File: src/rtl/join_collector.sv
// join_collector: fork/join controller that launches child jobs and resumes the parent in all/any/none join modes.
// Optional WAIT-state timeout is enabled by defining JC_TIMEOUT_EN.
module join_collector #(
    parameter int N_CHILD        = 3,
    parameter int CNT_W          = 2,
    parameter int TIMEOUT_CYCLES = 255,
    parameter int TMO_W          = 8
) (
    input  logic               clk,
    input  logic               rst,
    input  logic               go_i,
    input  logic [1:0]         mode_i,
    input  logic [N_CHILD-1:0] child_en_i,
    input  logic [N_CHILD-1:0] child_done_i,
    output logic [N_CHILD-1:0] child_start_o,
    output logic               parent_resume_o,
    output logic               busy_o,
    output logic [N_CHILD-1:0] pending_o,
    output logic [N_CHILD-1:0] done_mask_o,
    output logic [CNT_W-1:0]   outstanding_o,
    output logic               error_o,
    output logic               timeout_o
);
    typedef enum logic [1:0] {IDLE, LAUNCH, WAIT, RESUME} state_t;

    state_t             state, state_nx;
    logic [N_CHILD-1:0] launch_mask, pending, done_mask, acc, stray;
    logic [1:0]         mode;
    logic               error, accept, is_any, is_none, join_met, tmo_hit;

    if (2 ** CNT_W <= N_CHILD) begin : g_bad_cnt_w
        $error("CNT_W too narrow for N_CHILD");
    end
    if (TIMEOUT_CYCLES < 1 || TIMEOUT_CYCLES >= 2 ** TMO_W) begin : g_bad_tmo_w
        $error("TIMEOUT_CYCLES does not fit TMO_W");
    end

    assign busy_o   = state != IDLE || |pending;
    assign accept   = go_i && !busy_o;
    assign acc      = child_done_i & pending;
    assign stray    = child_done_i & ~pending;
    assign is_any   = mode == 2'b01;
    assign is_none  = mode == 2'b10;
    assign join_met = is_any ? |acc : (pending & ~child_done_i) == '0;

`ifdef JC_TIMEOUT_EN
    logic [TMO_W-1:0] tmo_cnt;
    logic             timeout;

    // counter reads i during the (i+1)th WAIT cycle, so the limit fires on the last allowed one
    assign tmo_hit   = state == WAIT && tmo_cnt == TMO_W'(TIMEOUT_CYCLES - 1) && !join_met;
    assign timeout_o = timeout;

    always_ff @(posedge clk or posedge rst) begin
        if (rst) begin
            tmo_cnt <= '0;
            timeout <= 1'b0;
        end else begin
            tmo_cnt <= state == WAIT ? tmo_cnt + 1'b1 : '0;
            timeout <= accept ? 1'b0 : (timeout | tmo_hit);
        end
    end
`else
    assign tmo_hit   = 1'b0;
    assign timeout_o = 1'b0;
`endif

    always_ff @(posedge clk or posedge rst) begin
        if (rst) state <= IDLE;
        else     state <= state_nx;
    end

    always_comb begin
        state_nx = state;
        case (state)
            IDLE:    state_nx = accept ? LAUNCH : IDLE;
            LAUNCH:  state_nx = (launch_mask == '0 || is_none) ? RESUME : WAIT;
            WAIT:    state_nx = (join_met || tmo_hit) ? RESUME : WAIT;
            default: state_nx = IDLE;
        endcase
    end

    // pending is empty while LAUNCH runs, so any done seen then lands in stray
    always_ff @(posedge clk or posedge rst) begin
        if (rst) begin
            launch_mask <= '0;
            mode        <= '0;
            pending     <= '0;
            done_mask   <= '0;
            error       <= 1'b0;
        end else begin
            pending <= state == LAUNCH ? launch_mask : pending & ~child_done_i;
            if (accept) begin
                launch_mask <= child_en_i;
                mode        <= mode_i;
                done_mask   <= '0;
                error       <= 1'b0;
            end else begin
                done_mask <= done_mask | acc;
                error     <= error | (|stray);
            end
        end
    end

    assign child_start_o   = state == LAUNCH ? launch_mask : '0;
    assign parent_resume_o = state == RESUME;
    assign pending_o       = pending;
    assign done_mask_o     = done_mask;
    assign error_o         = error;

    always_comb begin
        outstanding_o = '0;
        for (int i = 0; i < N_CHILD; i++) outstanding_o = outstanding_o + CNT_W'(pending[i]);
    end
endmodule

File: config.mk
export PLATFORM = asap7
export DESIGN_NAME = join_collector
export DESIGN_NICKNAME = d
export VERILOG_FILES = /design/src/rtl/join_collector.sv
export SDC_FILE = /design/constraint.sdc
export NUM_CORES = 1
export LEC_CHECK = 0
export BUFFER_PORTS_ARGS = -buffer_cell BUFx2_ASAP7_75t_R
export CAP_MARGIN = 20
export CORE_ASPECT_RATIO = 0.7
export CORE_MARGIN = 1
export CORE_UTILIZATION = 46
export CORNER = TC
export DETAILED_ROUTE_END_ITERATION = 6
export PLACE_DENSITY = 0.79
export SLEW_MARGIN = 20
export SYNTH_ARGS = -nofsm -noshare
export SYNTH_HDL_FRONTEND = slang
export SYNTH_SLANG_ARGS = --single-unit
File: constraint.sdc
# times in ps, capacitances in fF
create_clock -name clk -period 208 [get_ports clk]
set_input_delay 31.2 -clock clk [delete_from_list [all_inputs] [get_ports clk]]
set_output_delay 31.2 -clock clk [all_outputs]
set_load 2 [all_outputs]
==> impl_metrics.tcl, run 1 <==
set metrics [dict create \
    outcome "finished with violations" \
    violations "negative setup slack" \
    crit_fanout 4 \
    pwr-share-seq_pct 26.6 \
    path_class "register to output pin" \
    post-dp-hpwl_um 170.1 \
    layout_setup_ws_ps -39.62 \
    cts_tree "built" \
    vias 932 \
    clk_pin_slew_worst_paths_ps 26 \
    hold_end "mode[1]" \
    syn_avg_cell_area_um2 0.1450 \
    ir_drop_mv 15.95 \
    end_kind "output pin" \
    syn_area_um2 10.88 \
    dp_worst_setup_slack_ps 0.4039 \
    hold_start "mode_i[1]" \
    antenna_cells 0 \
    start_kind "register" \
    nets 148 \
    drv_cap 0 \
    crit_path_cell_trace "INVx2, FAx1, INVx1, BUFx3" \
    p_leak_nw 13.76 \
    worst_r2r_endpoint "launch_mask[1]" \
    cts_buffer_depth 2 \
    ys_seq_area_share_pct 48.79 \
    relSlewSlack_pct 63.14 \
    clkPwrFrac_pct 8.8 \
    crit_cells 4 \
    syn_to_final_growth_pct 55.09 \
    cp_slowest_cell "DFFASRHQNx1" \
    routedWlPerCell_um 1.552 \
    postLayoutCoreUtil_pct 77.24 \
    drtIter0Drc 18 \
    drv_slew 0 \
    final_cell_mix "21 x BUFx3, 17 x BUFx2, 14 x DFFASRHQNx1, 14 x TIEHIx1, 11 x INVx1" \
    power_switching_uw 233.8 \
    core_um2 21.84 \
    ys_ff_latch 14 \
    switching_share_pct 36.37 \
    p_int_uw 409.0 \
    clock_latency_ps 43 \
    initial_core_util_pct 49.80 \
    cts_sinks 14 \
    fin_worst_skew_ps 2.955 \
    grt_pass1_vias 871 \
    io_pins 26 \
    worst_pin_slew_ps 117.9 \
    hold_depth 2 \
    fillers 98 \
    netlist_instances 75 \
    firstDrtPassIters 2 \
    r2r_cells 5 \
    r2r_slack_ps -14 \
    drcViolationCount 0 \
    root_buffer "BUFx2" \
    globalplace.congestion 0.4893 \
    layout_commonest_cell "BUFx3" \
    avgViaCountPerCell 5.718 \
    final-hold-violation-count 0 \
    setup_viol 15 \
    fin_crit_sh_pct 119.0 \
    die-area_um2 47.40 \
    routed_wl_um 253 \
    slowest_delay_ps 78 \
    grt_pass1_wl_um 376 \
    cp.arrival_ps 216 \
    fin_setup_tns_ps -291.2 \
    rsz0062_at_grt "yes" \
    gr-total-overflow 0 \
    die_h_um 6.068 \
    grt_max_degree 15 \
    chipWidth_um 7.811 \
    reg2reg_from "pending_o[1]" \
    p_comb_share_pct 64.6 \
    worstPathRequired_ps 177 \
    crit_family "flip-flops" \
    ys_warn_count 1 \
    grtUsageTotal_pct 6.657 \
    numCtsBuffers 3 \
    max_freq_ghz 4.039 \
    power_uw 642.8 \
    synth_cell_types 24 \
    htreeDepth 1 \
    finalCriticalPeriod_ps 247.6 \
    postRouteAntennaNets 0 \
    hold_path.class "input pin to register" \
    placement.io_buffers 24 \
    drive_above_1_share_pct 51.11 \
    critPathBufInv 3 \
    power.density_nw_per_um2 38100 \
    rows 14 \
]
==> metal layers <==
layer  wire [um]  GRT usage [%]
M2            89          12.88
M3           119          13.40
M4            30          4.047
M5            13          2.397
M6             0              0
M7             0              0
==> cells in the mapped netlist <==
master / count / area [um^2]
AND2x2: 3 / 0.2624
AND3x1: 1 / 0.08748
AND5x2: 1 / 0.2916
AO21x1: 9 / 0.7873
AO22x1: 1 / 0.1312
AO32x1: 2 / 0.2333
AOI211x1: 1 / 0.1750
AOI21x1: 1 / 0.1166
AOI22x1: 1 / 0.1458
BUFx2: 1 / 0.07290
BUFx6f: 1 / 0.1458
DFFASRHQNx1: 14 / 5.307
FAx1: 1 / 0.2041
INVx1: 15 / 0.6561
NAND2x1: 4 / 0.3499
NAND2x2: 1 / 0.1458
NOR2x1: 6 / 0.5249
OA211x2: 1 / 0.1166
OA21x2: 6 / 0.6124
OA222x2: 1 / 0.1750
OR2x2: 1 / 0.08748
TIEHIx1: 1 / 0.04374
TIELOx1: 1 / 0.04374
XOR2x2: 1 / 0.1604
==> power groups by stage <==
stage               Sequential [mW]  Clock, mW  Combinational (mW)
detailed placement            0.177          0               0.298
global route                  0.173     0.0603               0.427
finish                        0.171     0.0566               0.415
global placement              0.176          0               0.294
floorplan                     0.175          0               0.204
CTS                           0.171     0.0570               0.364
==> worst max path at each step <==
stage / start / endpoint / slack (ps)
after CTS: pending_o[1] / outstanding_o[0] / -43
final: pending_o[1] / outstanding_o[0] / -40
after detailed placement: pending_o[2] / outstanding_o[0] / 0.4
after global routing: pending_o[1] / outstanding_o[0] / -50
after floorplan: state[1] / launch_mask[0] / -5
after global placement: pending_o[0] / outstanding_o[0] / 4
==> cell type report <==
class | instances | area [um^2] | share of cell area, %
multi-input cells | 43 | 4.811 | 28.52
clock buffers | 4 | 0.3937 | 2.334
tie cells | 15 | 0.6561 | 3.889
inverters | 15 | 0.7144 | 4.235
flip-flops and latches | 14 | 5.307 | 31.46
well taps | 28 | 0.8165 | 4.840
repair buffers | 44 | 4.170 | 24.72
==> flip-flops by register name, indices dropped and copies added, names as in the netlist <==
| register | flops |
|---|---|
| pending_o | 3 |
| error_o | 1 |
| state | 2 |
| done_mask_o | 3 |
| mode | 2 |
| launch_mask | 3 |
==> worst reg2reg max path: cells and delay by family, from the launching register on <==
family / cells / stage delay (ps)
buffers and inverters: 1 / 22
AOI/OAI and AO/OA: 1 / 24
DFF: 1 / 77
and+or+nand+nor: 3 / 83
==> repair_timing <==
item	CTS	global route
setup buffers	10	5
gates cloned	0	1
gates resized for setup	14	14
pin swaps	3	3
endpoints found under the setup margin	13	17
hold buffers	0	0
==> through the flow <==
stage | cell area (um^2) | hold slack (ps) | instances
floorplan | 11.46 | 38.81 | 88
global placement | 14.42 | 58.31 | 145
detailed placement | 14.42 | 58.43 | 145
CTS | 16.01 | 6.496 | 159
global route | 16.87 | 3.703 | 163
finish | 16.87 | 6.793 | 163
==> logic make-up after synthesis <==
| logic type | after synthesis | share of synthesized area [%] |
|---|---|---|
| AOI/OAI and AO/OA | 23 | 22.92 |
| xor gates and xnor gates | 1 | 1.475 |
| adders and majority gates | 1 | 1.877 |
| buffers and inverters | 17 | 8.043 |
| DFF | 14 | 48.79 |
| other | 2 | 0.8043 |
| and+or+nand+nor | 17 | 16.09 |
Note: power is estimated with default switching activity, not from simulation.
==> run 2: changes to the inputs <==
Settings changed: ABC_AREA set to 1, CORE_UTILIZATION 46 to 47.
==> run 2 against run 1 <==
Effect of this change: the flow still finishes with violations (negative setup slack); via count fell by 5.7%; sequential power about the same; total power is 0.20% higher; design area up 7.4%; global-route usage decreased by 0.26 points; hold slack worse by 2.3 ps; clock skew about the same; critical path depth did not move; sequential share of layout area down 2.2 points; largest cell class is now multi-input gates; highest routed layer unchanged.
==> impl_metrics.tcl, run 2 <==
set metrics [dict create \
    critPathBufInv 3 \
    rows 15 \
    reg2reg_from "pending_o[0]" \
    grt_pass1_wl_um 380 \
    synthAdderAreaFrac_pct 1.673 \
    r2r_slack_ps -21 \
    synthArstFlopShare_pct 100.0 \
    synth_cell_types 23 \
    hold_depth 3 \
    slowest_delay_ps 86 \
    synth-compound-area-share_pct 16.13 \
    finalCriticalPeriod_ps 251.0 \
    final-hold-violation-count 0 \
    die_h_um 6.263 \
    cp.arrival_ps 220 \
    firstDrtPassIters 3 \
    htreeDepth 1 \
    drive_above_1_share_pct 48.97 \
    rsz0062_at_grt "yes" \
    fin_worst_skew_ps 2.911 \
    cts_sinks 14 \
    crit_family "flip-flops" \
    yosysTopAreaCell "DFFASRHQNx1" \
    max_freq_ghz 3.984 \
    syn_to_final_growth_pct 48.51 \
    drtIter0Drc 4 \
    initial_core_util_pct 49.82 \
    fin_hold_ws_ps 4.542 \
    layout_commonest_cell "BUFx3" \
    start_kind "register" \
    hold_end "launch_mask[2]" \
    syn_area_um2 12.20 \
    chipWidth_um 8.090 \
    grtUsageTotal_pct 6.394 \
    r2r_cells 7 \
    drv_cap 0 \
    dominantRegCellSynth "DFFASRHQNx1" \
    crit_fanout 4 \
    multi_input_area_um2 5.759 \
    ys_warn_count 1 \
    layout_setup_ws_ps -42.99 \
    globalplace.congestion 0.4666 \
    setup_viol 16 \
    worstPathRequired_ps 177 \
    final_cell_mix "21 x BUFx3, 19 x BUFx2, 14 x DFFASRHQNx1, 14 x TIEHIx1" \
    antenna_cells 0 \
    fin_crit_sh_pct 120.7 \
    die-area_um2 50.67 \
    synthTopCellsByCount "15 x INVx1, 14 x DFFASRHQNx1, 12 x NOR2x1" \
    path_class "register to output pin" \
    nets 158 \
    postRouteAntennaNets 0 \
    drv_slew 0 \
    synth_comb_area_leader "simple AND/OR/NAND/NOR gates" \
    ir_drop_mv 6.745 \
    io_pins 26 \
    grt_pass1_vias 882 \
    cts_tree "built" \
    placement.io_buffers 24 \
    synthXorXnorAreaFrac_pct 1.314 \
    p_leak_nw 15.38 \
    cp_slowest_cell "DFFASRHQNx1" \
    avgViaCountPerCell 5.023 \
    drcViolationCount 0 \
    seq_area_um2 5.307 \
    hold_path.class "input pin to register" \
    netlist_instances 85 \
    outcome "finished with violations" \
    worst_pin_slew_ps 120.5 \
    crit_path_cell_trace "INVx8, FAx1, INVx1, BUFx3" \
    synth_top_area_share_pct 43.49 \
    power_uw 644.1 \
    fillers 122 \
    post-dp-hpwl_um 177.7 \
    core_um2 24.49 \
    relSlewSlack_pct 62.33 \
    synth_area_leaders "DFFASRHQNx1 43%, NOR2x1 8.6%, NAND2x2 6.0%, NAND2x1 5.7%, OAI21x1 5.7%" \
    worst_r2r_endpoint "mode[0]" \
    syn_avg_cell_area_um2 0.1436 \
    clk_pin_slew_worst_paths_ps 26 \
    ys_seq_area_share_pct 43.49 \
    numCtsBuffers 3 \
    ys_ff_latch 14 \
    routed_wl_um 227 \
    gr-total-overflow 0 \
    dp_worst_setup_slack_ps -5.183 \
    end_kind "output pin" \
    hold_start "child_en_i[2]" \
    routedWlPerCell_um 1.297 \
    grt_max_degree 15 \
    synthSimpleGateAreaFrac_pct 26.16 \
    root_buffer "BUFx2" \
    yosysMostFrequentCell "INVx1" \
    power.density_nw_per_um2 35540 \
    violations "negative setup slack" \
    cts_buffer_depth 2 \
    vias 879 \
    clock_latency_ps 43 \
]
## run 2: changes by cell type in the layout (fill, tap and decap cells not counted), moves of 2 or more
cell     delta
NAND2x2     +5
OAI21x1     +6
OA22x2      +2
BUFx2       +2
AO21x1      -6
AND2x2      -3
NOR2x2      +2
AOI21x1     +3
AO32x1      -2
NOR2x1      +6
OA21x2      -5
NAND2x1     +2
## run 2: repair_timing
action | 4_1_cts | 5_1_grt
setup endpoints to repair | 13 | 18
setup buffers | 10 | 3
pin swaps | 4 | 3
gates resized for setup | 16 | 7
hold buffers | 0 | 0
## run 2: worst min-delay path, cell delays in order
cell and delay (ps):
BUFx2 17, NAND2x2 11, OAI21x1 7
## run 2: layout make-up
type                    count  share of cell area (%)
tie cells                  15                   3.620
inverters                  16                   4.666
repair buffers             46                   23.65
flip-flops and latches     14                   29.28
well taps                  30                   4.827
multi-input cells          50                   31.78
clock buffers               4                   2.172
## run 2: logic make-up after synthesis
kind of cell | Yosys count
other | 2
AO/OA/AOI/OAI | 17
flip-flops | 14
AND/OR/NAND/NOR | 31
adder cells (fa/ha/maj) | 1
XOR/XNOR | 1
buffers and inverters | 19
## run 2: where the power goes
| group | switching [mW] | internal (mW) | total, mW |
|---|---|---|---|
| clock network | 0.0265 | 0.0308 | 0.0573 |
| logic | 0.189 | 0.223 | 0.412 |
| registers | 0.0415 | 0.133 | 0.174 |
## run 2: per-stage QoR
| stage | util [%] | instance area [um^2] | TNS, ps | std cells |
|---|---|---|---|---|
| global route | 73.99 | 18.12 | -443.2 | 175 |
| CTS | 72.14 | 17.67 | -338.1 | 173 |
| detailed placement | 64.94 | 15.91 | -21.18 | 159 |
| global placement | 64.94 | 15.91 | -6.028 | 159 |
| floorplan | - | 12.77 | -110.8 | 98 |
| finish | 73.99 | 18.12 | -343.7 | 175 |
## run 2: how the worst max path moves through the flow
stage / start / end / slack (ps) / cells after the start
floorplan: pending_o[2] / launch_mask[1] / -17 / 6
global placement: pending_o[1] / launch_mask[1] / -2 / 6
detailed placement: pending_o[1] / mode[0] / -5 / 6
CTS: pending_o[2] / outstanding_o[0] / -44 / 4
global route: pending_o[2] / outstanding_o[0] / -52 / 4
finish: pending_o[2] / outstanding_o[0] / -43 / 4
## run 2: per-layer routing
metal  wire, um  track usage (%)
M2           83            11.71
M5           12            2.930
M3          105            12.53
M6            0                0
M4           26            4.453
M7            0                0
==> run 3: changes to the inputs <==
Settings changed: CORE_ASPECT_RATIO 0.7 to unset.
==> run 3 against run 2 <==
Effect of this change: the run still ends with negative setup slack unresolved; via count grew 4.1%; critical path depth rose by 2; flip-flop and latch count did not move.
==> impl_metrics.tcl, run 3 (synthesis gave the netlist of run 2 again) <==
set metrics [dict create \
    crit_family "flip-flops" \
    globalplace.congestion 0.4726 \
    initial_core_util_pct 50.00 \
    drive_above_1_share_pct 52.35 \
    cts_tree "built" \
    post-dp-hpwl_um 177.1 \
    core_um2 24.41 \
    fin_hold_ws_ps 4.887 \
    path_class "register to output pin" \
    crit_path_cell_trace "BUFx3, NAND2x2, NOR2x2, NAND2x2, BUFx6f, BUFx6f" \
    cts_buffer_depth 2 \
    final_cell_mix "23 x BUFx3, 17 x BUFx2, 14 x DFFASRHQNx1, 14 x TIEHIx1" \
    firstDrtPassIters 2 \
    drtIter0Drc 10 \
    chipWidth_um 7.095 \
    gr-total-overflow 0 \
    use_m4_pct 2.588 \
    r2r_cells 8 \
    nets 162 \
    layout_commonest_cell "BUFx3" \
    critPathBufInv 3 \
    m3_usage_pct 13.55 \
    avgViaCountPerCell 4.946 \
    clk_pin_slew_worst_paths_ps 26 \
    grt_pass1_vias 923 \
    setup_viol 17 \
    hold_depth 3 \
    fin_crit_sh_pct 118.6 \
    vias 915 \
    layout_setup_ws_ps -38.74 \
    gr-usage-m2_pct 12.10 \
    worstPathRequired_ps 177 \
    postRouteAntennaNets 0 \
    cp.arrival_ps 216 \
    antenna_cells 0 \
    ir_drop_mv 15.53 \
    finalCriticalPeriod_ps 246.7 \
    placement.io_buffers 24 \
    end_kind "output pin" \
    numCtsBuffers 3 \
    grt_max_degree 15 \
    fin_worst_skew_ps 3.233 \
    power.density_nw_per_um2 35700 \
    routedWlPerCell_um 1.357 \
    place_area_um2 15.88 \
    max_freq_ghz 4.053 \
    outcome "finished with violations" \
    start_kind "register" \
    crit_cells 6 \
    crit_fanout 2 \
    rows 18 \
    p_leak_nw 17.06 \
    cts_sinks 14 \
    busiest_layer "M3" \
    htreeDepth 1 \
    rsz0062_at_grt "yes" \
    violations "negative setup slack" \
    io_pins 26 \
    cp_slowest_cell "DFFASRHQNx1" \
    grtUsageTotal_pct 6.422 \
    die-area_um2 50.34 \
    routed_wl_um 251 \
    worst_pin_slew_ps 119.2 \
    syn_to_final_growth_pct 56.52 \
    final_area_um2 19.10 \
    root_buffer "BUFx2" \
    drcViolationCount 0 \
    hold_buffers 0 \
    relSlewSlack_pct 62.76 \
    grt_pass1_wl_um 399 \
    clock_latency_ps 43 \
    drv_slew 0 \
    slowest_delay_ps 69 \
    final-hold-violation-count 0 \
    die_h_um 7.095 \
    hold_path.class "input pin to register" \
    drv_cap 0 \
]
[run 3: where the power goes]
group	switching [mW]	internal (mW)	total [mW]
Combinational	0.210	0.249	0.459
Clock	0.0259	0.0308	0.0567
Sequential	0.0333	0.133	0.166
[run 3: layout make-up]
class	instances	area, um^2
repair buffers	50	4.928
multi-input cells	50	5.934
fillers	123	5.307
inverters	16	0.8311
tie cells	15	0.6561
clock buffers	4	0.3937
flip-flops and latches	14	5.307
well taps	36	1.050
[run 3: metal layers]
metal	vias up	wire length, um
M7	-	0
M6	0	0
M5	0	11
M4	15	20
M3	41	132
M2	494	86
M1	365	-
[run 3: worst min-delay path, stage by stage]
cell and delay, ps:
BUFx2 17, NAND2x2 11, OAI21x1 7
[run 3: final timing paths]
path,start,endpoint,slack (ps)
max reg2reg,pending_o[1],launch_mask[0],-31
min reg2reg,mode[0],mode[0],57
min,child_en_i[1],launch_mask[1],5
min in group asynchronous,rst,launch_mask[2],12
max in group asynchronous,rst,state[0],172
max,pending_o[1],busy_o,-39
[run 3: repair_timing]
| item | 4_1_cts | 5_1_grt |
|---|---|---|
| pin swaps | 5 | 2 |
| endpoints found under the hold margin | 0 | 0 |
| resized for setup | 22 | 12 |
| setup buffers | 13 | 5 |
| setup endpoints to repair | 16 | 18 |
[run 3: through the flow]
step	util, %	power (mW)	setup TNS [ps]	instances	setup slack, ps
after floorplan	-	0.4046	-110.8	98	-16.77
after global placement	65.05	0.4825	-68.82	164	-13.51
after detailed placement	65.05	0.4875	-103.1	164	-16.32
after CTS	74.61	0.6375	-356.9	180	-43.09
after global routing	78.26	0.7056	-562.8	185	-48.54
final	78.26	0.6818	-430.9	185	-38.74
